Note: the PDK is modified. The flow below ran on IHP SG13G2 with a modified .lib file, in which the cells' delays, pin capacitances and power were randomly rescaled. The results are therefore not those of the original IHP SG13G2. The other PDK files (.lef, .gds, wire RC) are unchanged.

## config.mk

```make
export PLATFORM = ihp-sg13g2
export DESIGN_NAME = shift_register_arbiter
export DESIGN_NICKNAME = d
export VERILOG_FILES = /design/src/rtl/shift_register_arbiter.sv
export SDC_FILE = /design/constraint.sdc
export NUM_CORES = 1
export LEC_CHECK = 0
export BUFFER_PORTS_ARGS = -buffer_cell sg13g2_buf_1
export CAP_MARGIN = 20
export CORE_AREA = 18 18 81 84
export DETAILED_ROUTE_END_ITERATION = 10
export DIE_AREA = 0 0 99 102
export LIB_FILES = /design/modified/sg13g2_stdcell_typ_1p20V_25C.lib
export SLEW_MARGIN = 20
export SYNTH_ARGS = -nofsm -noshare
export SYNTH_HDL_FRONTEND = slang
export SYNTH_SLANG_ARGS = --single-unit
```

## constraint.sdc

```tcl
create_clock -name input_clock1_1 -period 0.8 [get_ports input_clock1_1]
set_input_delay 0.24 -clock input_clock1_1 [delete_from_list [all_inputs] [get_ports input_clock1_1]]
set_output_delay 0.24 -clock input_clock1_1 [all_outputs]
set_load 0.02 [all_outputs]
```

## src/rtl/shift_register_arbiter.sv

```systemverilog
// Round-robin arbiter feeding one serial-in shift register from two word requesters.
// Optional build macro: SHIFT_ARB_LSB_FIRST_EN (LSB-first shifting when defined).

module shift_register_arbiter #(
  parameter int unsigned WIDTH = 4
) (
  input  logic             input_clock1_1,
  input  logic             input_reset_2,
  input  logic             input_req_a_3,
  input  logic [WIDTH-1:0] input_data_a_4,
  input  logic             input_req_b_5,
  input  logic [WIDTH-1:0] input_data_b_6,
  output logic             output_grant_a_0_7,
  output logic             output_grant_b_0_8,
  output logic             output_shift_en_0_9,
  output logic             output_shift_data_0_10,
  output logic             output_busy_0_11,
  output logic             output_done_0_12,
  output logic [WIDTH-1:0] output_q_0_13
);

  localparam int unsigned CntW = $clog2(WIDTH + 1);
  localparam logic [CntW-1:0] LastCnt = CntW'(WIDTH - 1);

  typedef enum logic [1:0] {StIdle, StShift, StDone} state_e;

  state_e          state_q, state_d;
  logic [CntW-1:0] cnt_q, cnt_d;
  logic [WIDTH-1:0] buf_q, buf_d;
  // ptr_q = 1 means B wins the next tie.
  logic            ptr_q, ptr_d;
  logic            grant_a_q, grant_a_d;
  logic            grant_b_q, grant_b_d;
  logic            shift_en_q, shift_en_d;
  logic            shift_data_q, shift_data_d;
  logic            busy_q, busy_d;
  logic            done_q, done_d;
  logic [WIDTH-1:0] q_q, q_d;

  logic             accept;
  logic             win_b;
  logic [WIDTH-1:0] word;
  logic             word_bit;
  logic [WIDTH-1:0] word_rest;
  logic             buf_bit;
  logic [WIDTH-1:0] buf_rest;
  logic [WIDTH-1:0] q_shifted;

  assign accept = input_req_a_3 | input_req_b_5;
  assign win_b  = input_req_b_5 & (~input_req_a_3 | ptr_q);
  assign word   = win_b ? input_data_b_6 : input_data_a_4;

`ifdef SHIFT_ARB_LSB_FIRST_EN
  assign word_bit  = word[0];
  assign word_rest = word >> 1;
  assign buf_bit   = buf_q[0];
  assign buf_rest  = buf_q >> 1;
  assign q_shifted = {shift_data_q, q_q[WIDTH-1:1]};
`else
  assign word_bit  = word[WIDTH-1];
  assign word_rest = word << 1;
  assign buf_bit   = buf_q[WIDTH-1];
  assign buf_rest  = buf_q << 1;
  assign q_shifted = {q_q[WIDTH-2:0], shift_data_q};
`endif

  always_comb begin
    state_d      = state_q;
    cnt_d        = cnt_q;
    buf_d        = buf_q;
    ptr_d        = ptr_q;
    grant_a_d    = 1'b0;
    grant_b_d    = 1'b0;
    shift_en_d   = 1'b0;
    shift_data_d = 1'b0;
    busy_d       = 1'b0;
    done_d       = 1'b0;
    q_d          = q_q;

    unique case (state_q)
      StIdle, StDone: begin
        if (accept) begin
          // First bit goes out in the grant cycle; the buffer keeps the remainder.
          state_d      = StShift;
          cnt_d        = '0;
          buf_d        = word_rest;
          shift_data_d = word_bit;
          shift_en_d   = 1'b1;
          busy_d       = 1'b1;
          grant_a_d    = ~win_b;
          grant_b_d    = win_b;
          ptr_d        = ~win_b;
        end else begin
          state_d = StIdle;
        end
      end
      StShift: begin
        q_d = q_shifted;
        if (cnt_q == LastCnt) begin
          state_d = StDone;
          done_d  = 1'b1;
        end else begin
          cnt_d        = cnt_q + 1'b1;
          shift_data_d = buf_bit;
          buf_d        = buf_rest;
          shift_en_d   = 1'b1;
          busy_d       = 1'b1;
        end
      end
      default: state_d = StIdle;
    endcase
  end

  always_ff @(posedge input_clock1_1 or posedge input_reset_2) begin
    if (input_reset_2) begin
      state_q      <= StIdle;
      cnt_q        <= '0;
      buf_q        <= '0;
      ptr_q        <= 1'b0;
      grant_a_q    <= 1'b0;
      grant_b_q    <= 1'b0;
      shift_en_q   <= 1'b0;
      shift_data_q <= 1'b0;
      busy_q       <= 1'b0;
      done_q       <= 1'b0;
      q_q          <= '0;
    end else begin
      state_q      <= state_d;
      cnt_q        <= cnt_d;
      buf_q        <= buf_d;
      ptr_q        <= ptr_d;
      grant_a_q    <= grant_a_d;
      grant_b_q    <= grant_b_d;
      shift_en_q   <= shift_en_d;
      shift_data_q <= shift_data_d;
      busy_q       <= busy_d;
      done_q       <= done_d;
      q_q          <= q_d;
    end
  end

  assign output_grant_a_0_7     = grant_a_q;
  assign output_grant_b_0_8     = grant_b_q;
  assign output_shift_en_0_9    = shift_en_q;
  assign output_shift_data_0_10 = shift_data_q;
  assign output_busy_0_11       = busy_q;
  assign output_done_0_12       = done_q;
  assign output_q_0_13          = q_q;

endmodule

```

## ihp-sg13g2_excerpts/config.mk

```make
# Some lines of ihp-sg13g2/config.mk
# The design's config.mk overrides what is set with ?=.
export DONT_USE_CELLS += \
sg13g2_lgcp_1 \
sg13g2_sighold \
sg13g2_slgcp_1 \
sg13g2_dfrbp_2
export IO_PLACER_V ?= Metal2
export IO_PLACER_H ?= Metal3
export CORE_MARGIN ?= 17.5
export PLACE_DENSITY ?= 0.65
export MIN_ROUTING_LAYER    ?= Metal2
export MAX_ROUTING_LAYER    ?= Metal5
```

## ihp-sg13g2_excerpts/tech.lef

```lef
# Some lines of ihp-sg13g2/lef/sg13g2_tech.lef
LAYER Metal2
  TYPE ROUTING ;
  DIRECTION VERTICAL ;
  PITCH 0.48 ;
  WIDTH 0.20 ;
END Metal2
LAYER Metal3
  TYPE ROUTING ;
  DIRECTION HORIZONTAL ;
  PITCH 0.42 ;
  WIDTH 0.20 ;
END Metal3
LAYER Metal4
  TYPE ROUTING ;
  DIRECTION VERTICAL ;
  PITCH 0.48 ;
  WIDTH 0.20 ;
END Metal4
LAYER Metal5
  TYPE ROUTING ;
  DIRECTION HORIZONTAL ;
  PITCH 0.42 ;
  WIDTH 0.20 ;
END Metal5
# Some lines of ihp-sg13g2/lef/sg13g2_stdcell.lef
SITE CoreSite
  CLASS CORE ;
  SIZE 0.48 BY 3.78 ;
END CoreSite
```

## ihp-sg13g2_excerpts/setRC.tcl

```tcl
# Some lines of ihp-sg13g2/setRC.tcl
# Resistance in kohm and capacitance in pF, per um of wire. Final timing uses extracted values instead.
set_layer_rc -layer Metal2 -resistance 2.53519E-03 -capacitance 1.69121E-04
set_layer_rc -layer Metal3 -resistance 1.54329E-03 -capacitance 1.82832E-04
set_layer_rc -layer Metal4 -resistance 6.31424E-04 -capacitance 1.66454E-04
set_layer_rc -layer Metal5 -resistance 6.84051E-04 -capacitance 8.57431E-05
set_wire_rc -signal -resistance 2.07259E-03 -capacitance 1.73072E-04
set_wire_rc -clock -resistance 2.48603E-03 -capacitance 1.44812E-04
```

## ihp-sg13g2_excerpts/modified/cells.lib

```liberty
/* modified .lib (not the original values) */
/* An excerpt, not the whole library; the values are the modified ones that the flow read. It holds,
   for a selection of cell families, the type with the most total area after synthesis of the first
   run. Some cells of the worst setup path after synthesis of the first run are included. Some of
   that path's arcs have their delay table, with only the index points near the path's slews and
   loads. Where several tables fit an arc's edges, the slowest sets its delay; tables that set no
   delay on this path are left out. Further tables are examples, with their first few index points
   only. Everything else is left out. */
/* /design/modified/sg13g2_stdcell_typ_1p20V_25C.lib (modified) */
library (sg13g2_stdcell_typ_1p20V_25C) {
  delay_model : table_lookup;
  capacitive_load_unit (1,pf);
  leakage_power_unit : "1pW";
  time_unit : "1ns";
  voltage_unit : "1V";
  input_threshold_pct_fall : 50;
  input_threshold_pct_rise : 50;
  nom_voltage : 1.2;
  output_threshold_pct_fall : 50;
  output_threshold_pct_rise : 50;
  slew_lower_threshold_pct_fall : 20;
  slew_lower_threshold_pct_rise : 20;
  slew_upper_threshold_pct_fall : 80;
  slew_upper_threshold_pct_rise : 80;
  power_lut_template (POWER_7x7ds1) {
    variable_1 : input_transition_time;
    variable_2 : total_output_net_capacitance;
  }
  lu_table_template (TIMING_DELAY_7x7ds1) {
    variable_1 : input_net_transition;
    variable_2 : total_output_net_capacitance;
  }
  power_lut_template (passive_POWER_7x1ds1) {
    variable_1 : input_transition_time;
  }
  cell (sg13g2_a21o_1) {
    area : 12.7008;
    cell_leakage_power : 140.883;
    pin (X) {
      direction : "output";
      function : "((A1*A2)+B1)";
      timing () {
        related_pin : "A2";
        timing_sense : positive_unate;
        timing_type : combinational;
        when : "!B1";
        cell_fall (TIMING_DELAY_7x7ds1) {
          index_1 ("0.0186, 0.0966, 0.174");
          index_2 ("0.001, 0.0234, 0.039");
          values ( \
            "0.0904977, 0.14853, 0.181092", \
            "0.118624, 0.177248, 0.209754", \
            "0.138198, 0.19806, 0.230834" \
          );
        }
      }
      internal_power () {
        related_pin : "B1";
        rise_power (POWER_7x7ds1) {
          index_1 ("0.0186, 0.0966, 0.174");
          index_2 ("0.001, 0.0234");
          values ( \
            "0.00620261, 0.0066156", \
            "0.00584927, 0.00619977", \
            "0.0058563, 0.00608972" \
          );
        }
      }
    }
    pin (A1) {
      direction : "input";
      capacitance : 0.00271758;
    }
    pin (A2) {
      direction : "input";
      capacitance : 0.00280734;
    }
    pin (B1) {
      direction : "input";
      capacitance : 0.00263163;
    }
  }
  cell (sg13g2_and3_1) {
    area : 12.7008;
    cell_leakage_power : 145.195;
    pin (X) {
      direction : "output";
      function : "(A*B*C)";
      timing () {
        related_pin : "A";
        timing_sense : positive_unate;
        timing_type : combinational;
        cell_rise (TIMING_DELAY_7x7ds1) {
          index_1 ("0.0186, 0.0966");
          index_2 ("0.001, 0.0234, 0.039");
          values ( \
            "0.0647283, 0.119166, 0.150819", \
            "0.087624, 0.142429, 0.17429" \
          );
        }
      }
    }
    pin (A) {
      direction : "input";
      capacitance : 0.00296679;
    }
    pin (B) {
      direction : "input";
      capacitance : 0.00294186;
    }
    pin (C) {
      direction : "input";
      capacitance : 0.0029513;
    }
  }
  cell (sg13g2_buf_2) {
    area : 9.072;
    cell_leakage_power : 225.116;
    pin (X) {
      direction : "output";
      function : "A";
      timing () {
        related_pin : "A";
        timing_sense : positive_unate;
        timing_type : combinational;
        cell_rise (TIMING_DELAY_7x7ds1) {
          index_1 ("0.0186, 0.0966");
          index_2 ("0.001, 0.0468, 0.078");
          values ( \
            "0.0555076, 0.12494, 0.168267", \
            "0.0925733, 0.163076, 0.206356" \
          );
        }
      }
    }
    pin (A) {
      direction : "input";
      capacitance : 0.00314311;
    }
  }
  cell (sg13g2_dfrbpq_1) {
    area : 48.9888;
    cell_leakage_power : 745.353;
    pin (Q) {
      direction : "output";
      function : "IQ";
      timing () {
        related_pin : "CLK";
        timing_sense : non_unate;
        timing_type : rising_edge;
        cell_rise (TIMING_DELAY_7x7ds1) {
          index_1 ("0.0186, 0.0966, 0.174");
          index_2 ("0.001, 0.0234");
          values ( \
            "0.118797, 0.168383", \
            "0.147351, 0.197374", \
            "0.16686, 0.21679" \
          );
        }
      }
    }
    pin (CLK) {
      direction : "input";
      capacitance : 0.00340671;
      internal_power () {
        rise_power (passive_POWER_7x1ds1) {
          index_1 ("0.0186, 0.0966, 0.174");
          values ( \
            "0.00762229, 0.00735574, 0.00737396" \
          );
        }
      }
    }
    pin (D) {
      direction : "input";
      capacitance : 0.00174613;
    }
    pin (RESET_B) {
      direction : "input";
      capacitance : 0.00625659;
    }
    ff (IQ,IQN) {
      clear : "RESET_B'";
      clocked_on : "CLK";
      next_state : "D";
    }
  }
  cell (sg13g2_inv_1) {
    area : 5.4432;
    cell_leakage_power : 91.3546;
    pin (Y) {
      direction : "output";
      function : "!(A)";
      timing () {
        related_pin : "A";
        timing_sense : negative_unate;
        timing_type : combinational;
        cell_rise (TIMING_DELAY_7x7ds1) {
          index_1 ("0.0186, 0.0966");
          index_2 ("0.001, 0.0234");
          values ( \
            "0.0137783, 0.0568809", \
            "0.0266884, 0.0853439" \
          );
        }
      }
    }
    pin (A) {
      direction : "input";
      capacitance : 0.0040431;
    }
  }
  cell (sg13g2_mux2_1) {
    area : 18.144;
    cell_leakage_power : 431.093;
    pin (X) {
      direction : "output";
      function : "(!S*A0)+(S*A1)";
      timing () {
        related_pin : "S";
        timing_sense : negative_unate;
        timing_type : combinational;
        when : "(A0 * !A1)";
        cell_fall (TIMING_DELAY_7x7ds1) {
          index_1 ("0.0186, 0.0966");
          index_2 ("0.001, 0.0234, 0.039");
          values ( \
            "0.12336, 0.182169, 0.214322", \
            "0.153073, 0.211817, 0.244079" \
          );
        }
      }
      internal_power () {
        related_pin : "S";
        rise_power (POWER_7x7ds1) {
          index_1 ("0.0186, 0.0966");
          index_2 ("0.001, 0.0234");
          values ( \
            "0.00499222, 0.00520155", \
            "0.00494199, 0.0051407" \
          );
        }
      }
    }
    pin (A0) {
      direction : "input";
      capacitance : 0.00322544;
    }
    pin (A1) {
      direction : "input";
      capacitance : 0.00334615;
    }
    pin (S) {
      direction : "input";
      capacitance : 0.00585836;
    }
  }
  cell (sg13g2_nand2_1) {
    area : 7.2576;
    pin (Y) {
      direction : "output";
      function : "!(A*B)";
      timing () {
        related_pin : "B";
        timing_sense : negative_unate;
        timing_type : combinational;
        cell_rise (TIMING_DELAY_7x7ds1) {
          index_1 ("0.0186, 0.0966, 0.174");
          index_2 ("0.001, 0.0234, 0.039");
          values ( \
            "0.017741, 0.0604588, 0.0894691", \
            "0.0349985, 0.0894269, 0.119269", \
            "0.0441784, 0.112627, 0.145694" \
          );
        }
      }
    }
    pin (A) {
      direction : "input";
      capacitance : 0.00352083;
    }
    pin (B) {
      direction : "input";
      capacitance : 0.00363331;
    }
  }
  cell (sg13g2_nand2b_1) {
    area : 9.072;
    pin (Y) {
      direction : "output";
      function : "!(!A_N*B)";
      timing () {
        related_pin : "B";
        timing_sense : negative_unate;
        timing_type : combinational;
        cell_fall (TIMING_DELAY_7x7ds1) {
          index_1 ("0.0186, 0.0966");
          index_2 ("0.001, 0.0234");
          values ( \
            "0.0253631, 0.088779", \
            "0.0409833, 0.112537" \
          );
        }
      }
    }
    pin (A_N) {
      direction : "input";
      capacitance : 0.00273546;
    }
    pin (B) {
      direction : "input";
      capacitance : 0.00369095;
    }
  }
  cell (sg13g2_nand3_1) {
    area : 9.072;
    cell_leakage_power : 156.061;
    pin (Y) {
      direction : "output";
      function : "!(A*B*C)";
    }
    pin (A) {
      direction : "input";
      capacitance : 0.00351332;
    }
    pin (B) {
      direction : "input";
      capacitance : 0.00367158;
    }
    pin (C) {
      direction : "input";
      capacitance : 0.00363459;
    }
  }
  cell (sg13g2_nor2_1) {
    area : 7.2576;
    cell_leakage_power : 93.7036;
    pin (Y) {
      direction : "output";
      function : "!(A+B)";
      timing () {
        related_pin : "A";
        timing_sense : negative_unate;
        timing_type : combinational;
        cell_rise (TIMING_DELAY_7x7ds1) {
          index_1 ("0.0186, 0.0966, 0.174");
          index_2 ("0.001, 0.0234");
          values ( \
            "0.0360752, 0.148709", \
            "0.0564251, 0.175474", \
            "0.0674825, 0.198829" \
          );
        }
      }
    }
    pin (A) {
      direction : "input";
      capacitance : 0.00443939;
    }
    pin (B) {
      direction : "input";
      capacitance : 0.00426183;
    }
  }
  cell (sg13g2_o21ai_1) {
    area : 9.072;
    cell_leakage_power : 159.566;
    pin (Y) {
      direction : "output";
      function : "!((A1+A2)*B1)";
      timing () {
        related_pin : "A1";
        timing_sense : negative_unate;
        timing_type : combinational;
        cell_rise (TIMING_DELAY_7x7ds1) {
          index_1 ("0.0186, 0.0966");
          index_2 ("0.001, 0.0234");
          values ( \
            "0.0387681, 0.129704", \
            "0.055302, 0.148499" \
          );
        }
      }
    }
    pin (A1) {
      direction : "input";
      capacitance : 0.00498989;
    }
    pin (A2) {
      direction : "input";
      capacitance : 0.00494409;
    }
    pin (B1) {
      direction : "input";
      capacitance : 0.00475025;
    }
  }
  cell (sg13g2_or2_2) {
    area : 10.8864;
    cell_leakage_power : 176.525;
    pin (X) {
      direction : "output";
      function : "(A+B)";
      timing () {
        related_pin : "A";
        timing_sense : positive_unate;
        timing_type : combinational;
        cell_rise (TIMING_DELAY_7x7ds1) {
          index_1 ("0.0186, 0.0966");
          index_2 ("0.001, 0.0468");
          values ( \
            "0.0419438, 0.0870578", \
            "0.0681169, 0.113715" \
          );
        }
      }
    }
    pin (A) {
      direction : "input";
      capacitance : 0.00287363;
    }
    pin (B) {
      direction : "input";
      capacitance : 0.00267185;
    }
  }
}
```

(results with the modified .lib)
After elaboration in Yosys (flattened, before gate mapping) --
Index checks and enable logic that the tools add are counted.
Storage, ports and cells: bits of input ports 12, output and inout bits 10, bits in registers 19, logic and storage cells 49
Operators by class: bitwise gates (word level) 5, add/subtract/negate cells 1, reductions and logical operators 5, eq/ne operators 6, multiplexer cells 22
Operators with widths (number):
- $mux 4 | 3
- $mux 1 | 11
- $pmux 4 s2 | 1
- $mux 3 | 2
- $ne 2x2->1 const B | 3
- $pmux 3 s2 | 1
- $pmux 1 s2 | 2
- $pmux 2 s2 | 1
- $add 3x1->3 const B | 1
- $eq 3x2->1 const B | 1
- $reduce_and 3->1 | 1
- $eq 2x1->1 const B | 1
- $eq 2x2->1 const B | 1
- $logic_not 2->1 | 1
- $mux 2 | 1
- $not 1->1 | 2
- $or 1x1->1 | 2
- $reduce_and 2->1 | 1
- $reduce_bool 2->1 | 1
- $reduce_or 2->1 | 1
- $and 1x1->1 | 1

Depth between registers and ports, before layout --
Gate-level depths: netlist of the first run.
depth after elaboration 6, gate-level depth with buffers 5, mapped depth without buffers 4

Worst setup path before layout of the first run --
Ideal clock, no wire load.
path kind in2reg, from input input_req_a_3, to register shift_data_q (netlist: output_shift_data_0_10), cell stages on the path 4, arrival time 601 ps, library setup time 90 ps, slack 109 ps, required time 710 ps, cell sequence nand2b_1 nand2_1 mux2_1 a21o_1
On the way: word-level cells in the longest chain between the ends 6
RTL lines:
- from (decl) | line 9 | input logic input_req_a_3,
- $not 1->1 | line 50 | assign win_b = input_req_b_5 & (~input_req_a_3 | ptr_q);
- $or 1x1->1 | line 50
- $and 1x1->1 | line 50
- $mux 4 | line 51 | assign word = win_b ? input_data_b_6 : input_data_a_4;
- $mux 1 (*) | line 82 | if (accept) begin
- $pmux 1 s2 (*) | line 80 | unique case (state_q)
- net shift_data_d | line 35 | logic shift_data_q, shift_data_d;
- to (signal assigned) | line 135 | shift_data_q <= shift_data_d;
- to (decl) | line 35
The timed path passes the listed nets; every way through them passes the cells marked *. A chain may end at the register's enable or synchronous reset.

The excerpt's cells in the synthesized netlist of the first run --
Instances and area:
- dfrbpq_1 | number 18, area 881.8 um^2
- mux2_1 | number 5, area 90.7 um^2
- a21o_1 | number 5, area 63.5 um^2
- nand3_1 | number 6, area 54.4 um^2
- o21ai_1 | number 6, area 54.4 um^2
- nand2_1 | number 5, area 36.3 um^2
- nor2_1 | number 4, area 29.0 um^2
- inv_1 | number 5, area 27.2 um^2
- buf_2 | number 2, area 18.1 um^2
- nand2b_1 | number 2, area 18.1 um^2
- and3_1 | number 1, area 12.7 um^2
- or2_2 | number 1, area 10.9 um^2
- types not in the excerpt (9) | number 12, area 128.8 um^2
- all cells | number 72, area 1426.1 um^2

Worst setup path after synthesis of the first run, arc by arc --
Ideal clock, no wire load.
Launch: path kind in2reg, arrival at the input port 0.2400 ns
Arc by arc:
- nand2b_1 | timing arc B->Y, edges rise->fall, slew at the input 0.0000 ns, output load 0.0099 pF, cell delay 0.0462 ns, arrival at the output 0.2862 ns
- nand2_1 | timing arc B->Y, edges fall->rise, slew at the input 0.0476 ns, output load 0.0226 pF, cell delay 0.0695 ns, arrival at the output 0.3557 ns
- mux2_1 | timing arc S->X, edges rise->fall, slew at the input 0.0717 ns, output load 0.0028 pF, cell delay 0.1482 ns, arrival at the output 0.5039 ns
- a21o_1 | timing arc A2->X, edges fall->fall, slew at the input 0.0304 ns, output load 0.0018 pF, cell delay 0.0967 ns, arrival at the output 0.6006 ns
End of the path: arrival time 0.6006 ns, required time 0.7100 ns, slack 0.1094 ns

(results with the modified .lib)
==> impl_metrics.env, run 1 <==
export IMPL_synth_seq_cells=18
export IMPL_placed_cells=102
export IMPL_synth_top_cell_area_share_pct=61.8
export IMPL_final_core_util_pct=43.4
export IMPL_cts_resized=0
export IMPL_die_area_sq_um=10100
export IMPL_status="finished, final reports clean"
export IMPL_clock_root_buffer="buf_2"
export IMPL_n_antenna_cell=0
export IMPL_vias_per_cell=5.36
export IMPL_cts_buffers=5
export IMPL_clk_latency_ps=190
export IMPL_nets=121
export IMPL_crit_slowest_cell="dfrbpq_1"
export IMPL_ys_types=21
export IMPL_dp_slack_ps=-10.3
export IMPL_drc=0
export IMPL_power_density_nw_per_um2=1520
export IMPL_path_clk_slew_ps=60
export IMPL_critPathMaxFanout=3
export IMPL_total_power_mw=2.64
export IMPL_gp_congestion=0.436
export IMPL_port_buffers=21
export IMPL_die_w_microns=99
export IMPL_grt_max_degree=9
export IMPL_synth_area_sq_um=1430
export IMPL_cp_num_buf_inv=1
export IMPL_die_y_microns=102
export IMPL_slew_headroom_pct=94.4
export IMPL_syn_avg_cell_area_sq_um=19.8
export IMPL_grt_pass1_vias=623
export IMPL_holdWs_ps=221
export IMPL_syn_inst=72
export IMPL_critPathTopFamily="flip-flops"
export IMPL_antenna_found_initial=0
export IMPL_yosysSeqAreaShare_pct=61.8
export IMPL_grt_use_total_pct=3.65
export IMPL_drv_slew=0
export IMPL_stdcell_area_sq_um=1740
export IMPL_fin_cells=109
export IMPL_grt_pass1_wl_microns=3880
export IMPL_firstDrtPassIters=3
export IMPL_maxCapViolCount=0
export IMPL_worst_slew_pin_slew_ps=139
export IMPL_io_pins=22
export IMPL_setup_slack_ps=90.3
export IMPL_ctsLongestPathBuffers=2
export IMPL_crit_chain="buf_1"
export IMPL_syn_nets=84
export IMPL_start_util_pct=35.6
export IMPL_hp_class="reg2reg"
export IMPL_cellLeakagePower_nw=205
export IMPL_drive_above_1_share_pct=13.8
export IMPL_setup_viol=0
export IMPL_clock_sinks=18
export IMPL_finalHoldViolCount=0
export IMPL_hold_buffers=0
export IMPL_cts_tree="built"
export IMPL_coreArea_sq_um=4010
export IMPL_rsz0062_at_grt="false"
export IMPL_dpl_cell_area_sq_um=1680
export IMPL_synthToLayoutAreaGrowth_pct=22.0
export IMPL_dp_hpwl_microns=1900
export IMPL_grt_overflow_total=0
export IMPL_vias=584
export IMPL_synthTopCellsByArea="dfrbpq_1 62%, mux2_1 6.4%, a21o_1 4.5%"
export IMPL_wl_per_cell_microns=21.6
export IMPL_fmax_ghz=1.41
export IMPL_min_period_over_period_pct=88.7
export IMPL_rows=17
export IMPL_synth_top_area_cell="dfrbpq_1"
export IMPL_drtAntennaViolNets=0
export IMPL_yosys_warnings=1
export IMPL_cts_max_level=2
export IMPL_cp_data_arrival_time_ps=470
export IMPL_required_ps=560
export IMPL_cts_setup_buffers=0
export IMPL_slowest_delay_ps=160
export IMPL_fanout_violations=0
export IMPL_drt_wl_total_microns=2360
export IMPL_start_kind="register"
export IMPL_drtIter0Drc=24
export IMPL_period_needed_ps=710
export IMPL_endpoint_kind="output pin"
export IMPL_setup_tns_ps=0
export IMPL_n_tap_cell=0
export IMPL_finClkSkew_ps=9.42
export IMPL_peakVddDrop_mv=11.7
export IMPL_critPathKind="reg2out"
==> cells in the mapped netlist <==
cell	instances
a21o_1	5
a21oi_1	2
a221oi_1	1
and2_1	1
and3_1	1
buf_1	1
buf_2	2
dfrbpq_1	18
inv_1	5
mux2_1	5
mux2_2	1
nand2_1	5
nand2_2	1
nand2b_1	2
nand3_1	6
nor2_1	4
nor2b_1	2
nor2b_2	1
nor3_1	2
o21ai_1	6
or2_2	1
==> metal layers <==
metal   vias up  global-route usage [%]  routed length, microns
Metal1      331                       -                       -
Metal4        0                       0                       7
Metal2      250                    10.5                    1470
Metal5        -                       0                       0
Metal3        3                    4.72                     878
==> path summary, 6_finish.rpt <==
check                                    to  slack [ps]        startpoint  cells past startpoint
max                        output_q_0_13[0]          90  output_q_0_13[0]                      1
min                                buf_q[3]         220          buf_q[3]                      2
max reg2reg                output_q_0_13[0]          90        state_q[0]                      3
min reg2reg                        buf_q[3]         220          buf_q[3]                      2
max in group asynchronous  output_q_0_13[1]         390     input_reset_2                      3
min in group asynchronous  output_q_0_13[0]         280     input_reset_2                      2
==> cells by family (layout without fill, tap and decap cells) <==
logic type             count (synthesis)  in the layout  synth area share [%]
AOI/OAI and AO/OA                     14             14                  10.6
and+or+nand+nor                       26             26                  16.2
muxes                                  6              6                  7.76
DFF                                   18             18                  61.8
buffers and inverters                  8             45                  3.69
==> power by group <==
| part | switching [mW] | internal (mW) |
|---|---|---|
| logic | 0.634 | 0.323 |
| clock network | 0.222 | 0.112 |
| registers | 0.151 | 1.20 |
| total | 1.01 | 1.64 |
==> cell usage in the layout, fill, tap and decap left out, types with 2 or more instances in the layout <==
cell / n
buf_2: 9
a21oi_1: 2
o21ai_1: 6
nand3_1: 6
buf_8: 2
dfrbpq_1: 18
nor3_1: 2
buf_1: 29
mux2_1: 5
inv_1: 5
nor2b_1: 2
nand2_1: 5
a21o_1: 5
nor2_1: 4
nand2b_1: 2
==> registers in the layout, indices dropped and copies added, names as in the netlist <==
register	count
output_q_0_13	4
buf_q	3
cnt_q	3
state_q	2
output_busy_0_11	1
output_done_0_12	1
output_grant_a_0_7	1
output_grant_b_0_8	1
output_shift_data_0_10	1
ptr_q	1
==> cell type report <==
class / instances / area (sq um)
clock buffers: 7 / 63.5
fillers: 250 / 2270
flip-flops and latches: 18 / 882
repair buffers: 33 / 276
multi-input cells: 46 / 492
inverters: 5 / 27.2
(Power assumes the default switching activity.)
==> run 2: changes to the inputs <==
Settings changed: ABC_AREA set to 1, SLEW_MARGIN 20 to unset.
(results with the modified .lib)
==> impl_metrics.env, run 2 <==
export IMPL_vias=617
export IMPL_drtAntennaViolNets=0
export IMPL_slowest_delay_ps=160
export IMPL_reg2reg_depth=6
export IMPL_syn_avg_cell_area_sq_um=16.5
export IMPL_setup_viol=0
export IMPL_antenna_found_initial=0
export IMPL_start_kind="register"
export IMPL_required_ps=560
export IMPL_clock_sinks=18
export IMPL_synth_area_sq_um=1420
export IMPL_grt_max_degree=9
export IMPL_syn_nets=98
export IMPL_hold_buffers=0
export IMPL_drt_wl_total_microns=2260
export IMPL_p_clk_share_pct=13.3
export IMPL_cts_setup_buffers=0
export IMPL_cp_depth=1
export IMPL_ctsLongestPathBuffers=2
export IMPL_synthTopCellsByArea="dfrbpq_1 62%, nand2_1 10%, o21ai_1 7.0%"
export IMPL_worstSetupEndpoint="output_q_0_13[1]"
export IMPL_maxCapViolCount=0
export IMPL_grt_pass1_wl_microns=3780
export IMPL_min_period_over_period_pct=90.3
export IMPL_drc=0
export IMPL_crit_chain="buf_1"
export IMPL_io_pins=22
export IMPL_synthToLayoutAreaGrowth_pct=19.5
export IMPL_rsz0062_at_grt="false"
export IMPL_largest_register_ff_count=4
export IMPL_final_core_util_pct=42.4
export IMPL_slew_headroom_pct=93.3
export IMPL_r2r_start="cnt_q[0]"
export IMPL_critPathMaxFanout=3
export IMPL_power_density_nw_per_um2=1490
export IMPL_clock_root_buffer="buf_2"
export IMPL_synth_comb_area_leader="simple AND/OR/NAND/NOR gates"
export IMPL_hp_class="in2reg"
export IMPL_port_buffers=21
export IMPL_yosys_warnings=1
export IMPL_power_frac_seq_pct=52.4
export IMPL_firstDrtPassIters=4
export IMPL_grt_use_total_pct=3.74
export IMPL_yosysSeqAreaShare_pct=62.1
export IMPL_swShare_pct=40.7
export IMPL_cts_buffers=5
export IMPL_cp_data_arrival_time_ps=480
export IMPL_power_internal_mw=1.50
export IMPL_start_util_pct=35.4
export IMPL_critPathTopFamily="flip-flops"
export IMPL_cts_resized=0
export IMPL_cp_startpoint="output_q_0_13[1]"
export IMPL_die_y_microns=102
export IMPL_synth_top_cell_area_share_pct=62.1
export IMPL_n_antenna_cell=0
export IMPL_finalHoldViolCount=0
export IMPL_syn_inst=86
export IMPL_synth_compound_area_share_pct=7.66
export IMPL_synthSimpleGateAreaFrac_pct=22.1
export IMPL_drive_above_1_share_pct=11.9
export IMPL_stdcell_area_sq_um=1700
export IMPL_vias_per_cell=5.23
export IMPL_setup_tns_ps=0
export IMPL_period_needed_ps=722
export IMPL_ff2ff_setup_slack_ps=200
export IMPL_fillCellCount=265
export IMPL_synth_most_common_cell="nand2_1"
export IMPL_nets=130
export IMPL_synthMuxAreaShare_pct=0
export IMPL_n_tap_cell=0
export IMPL_endpoint_kind="output pin"
export IMPL_grt_overflow_total=0
export IMPL_cellLeakagePower_nw=204
export IMPL_reg2reg_to="cnt_q[1]"
export IMPL_cp_num_buf_inv=1
export IMPL_worst_slew_pin_slew_ps=168
export IMPL_drv_slew=0
export IMPL_synth_seq_cells=18
export IMPL_rows=17
export IMPL_ys_types=14
export IMPL_synth_top_area_cell="dfrbpq_1"
export IMPL_gp_congestion=0.511
export IMPL_wl_per_cell_microns=19.1
export IMPL_clk_latency_ps=200
export IMPL_status="finished, final reports clean"
export IMPL_layout_commonest_cell="buf_1"
export IMPL_dpl_cell_area_sq_um=1630
export IMPL_synthFlopType="dfrbpq_1"
export IMPL_critPathKind="reg2out"
export IMPL_synth_common_cells="20 x nand2_1, 18 x dfrbpq_1, 14 x inv_1, 11 x o21ai_1, 8 x nand3_1"
export IMPL_synth_xor_area_share_pct=1.02
export IMPL_dp_hpwl_microns=1820
export IMPL_finClkSkew_ps=4.66
export IMPL_coreArea_sq_um=4010
export IMPL_path_clk_slew_ps=60
export IMPL_grt_pass1_vias=609
export IMPL_fmax_ghz=1.38
export IMPL_power_switching_mw=1.03
export IMPL_crit_slowest_cell="dfrbpq_1"
export IMPL_die_w_microns=99
export IMPL_min_from="input_data_a_4[0]"
export IMPL_fanout_violations=0
export IMPL_drtIter0Drc=28
export IMPL_mostFrequentLayoutCells="24 x buf_1, 20 x nand2_1, 18 x dfrbpq_1"
export IMPL_cts_tree="built"
export IMPL_cts_max_level=2
export IMPL_combPwrFrac_pct=34.3
export IMPL_die_area_sq_um=10100
export IMPL_peakVddDrop_mv=8.72
-- run 2: changes by cell type after synthesis, sizes merged, moves of 2 or more --
cell,before,now
o21ai,6,11
nor2,4,2
nor2b,3,0
nand2,6,23
nand3,6,8
mux2,6,0
inv,5,16
buf,3,1
a21o,5,0
nor3,2,0
nand2b,2,4
-- run 2: final cells by class --
type / instances / area (sq um) / area share [%]
clock buffers: 7 / 63.5 / 3.74
repair buffers: 26 / 221 / 13.0
inverters: 16 / 94.3 / 5.56
multi-input cells: 51 / 437 / 25.7
flip-flops and latches: 18 / 882 / 51.9
-- run 2: how the worst min path moves through the flow --
stage               endpoint  slack [ps]  cells after the start
finish              buf_q[1]         200                      3
global route        buf_q[1]         180                      3
CTS                 buf_q[1]         190                      3
detailed placement  cnt_q[2]         200                      2
global placement    cnt_q[2]         200                      2
floorplan           cnt_q[2]         190                      2
-- run 2: stage by stage --
step                hold slack [ps]  power, mW  setup WS [ps]  std cells
detailed placement              200       2.22           47.2        111
floorplan                       190       1.96            183         86
global placement                199       2.20           57.7        111
CTS                             191       2.56           53.7        118
global route                    181       2.75           14.8        118
finish                          200       2.52           77.9        118
-- run 2: power groups by stage --
stage	clock network [mW]	registers, mW	logic, mW
after floorplan	0	1.40	0.558
after CTS	0.348	1.33	0.881
after global placement	0	1.33	0.868
after global routing	0.397	1.35	1.00
after detailed placement	0	1.34	0.878
final	0.335	1.32	0.866
-- run 2: kinds of logic (layout without fill, tap and decap cells) --
family                 after synthesis  count (layout)
AO/OA/AOI/OAI                       12              12
XOR/XNOR                             1               1
AND/OR/NAND/NOR                     38              38
buffers and inverters               17              49
flip-flops                          18              18
-- run 2: routing by layer --
layer	up-vias	GRT usage, %	wire length [microns]
Metal5	-	0	0
Metal4	0	0	29
Metal3	6	5.17	894
Metal2	266	10.3	1330
Metal1	345	-	-
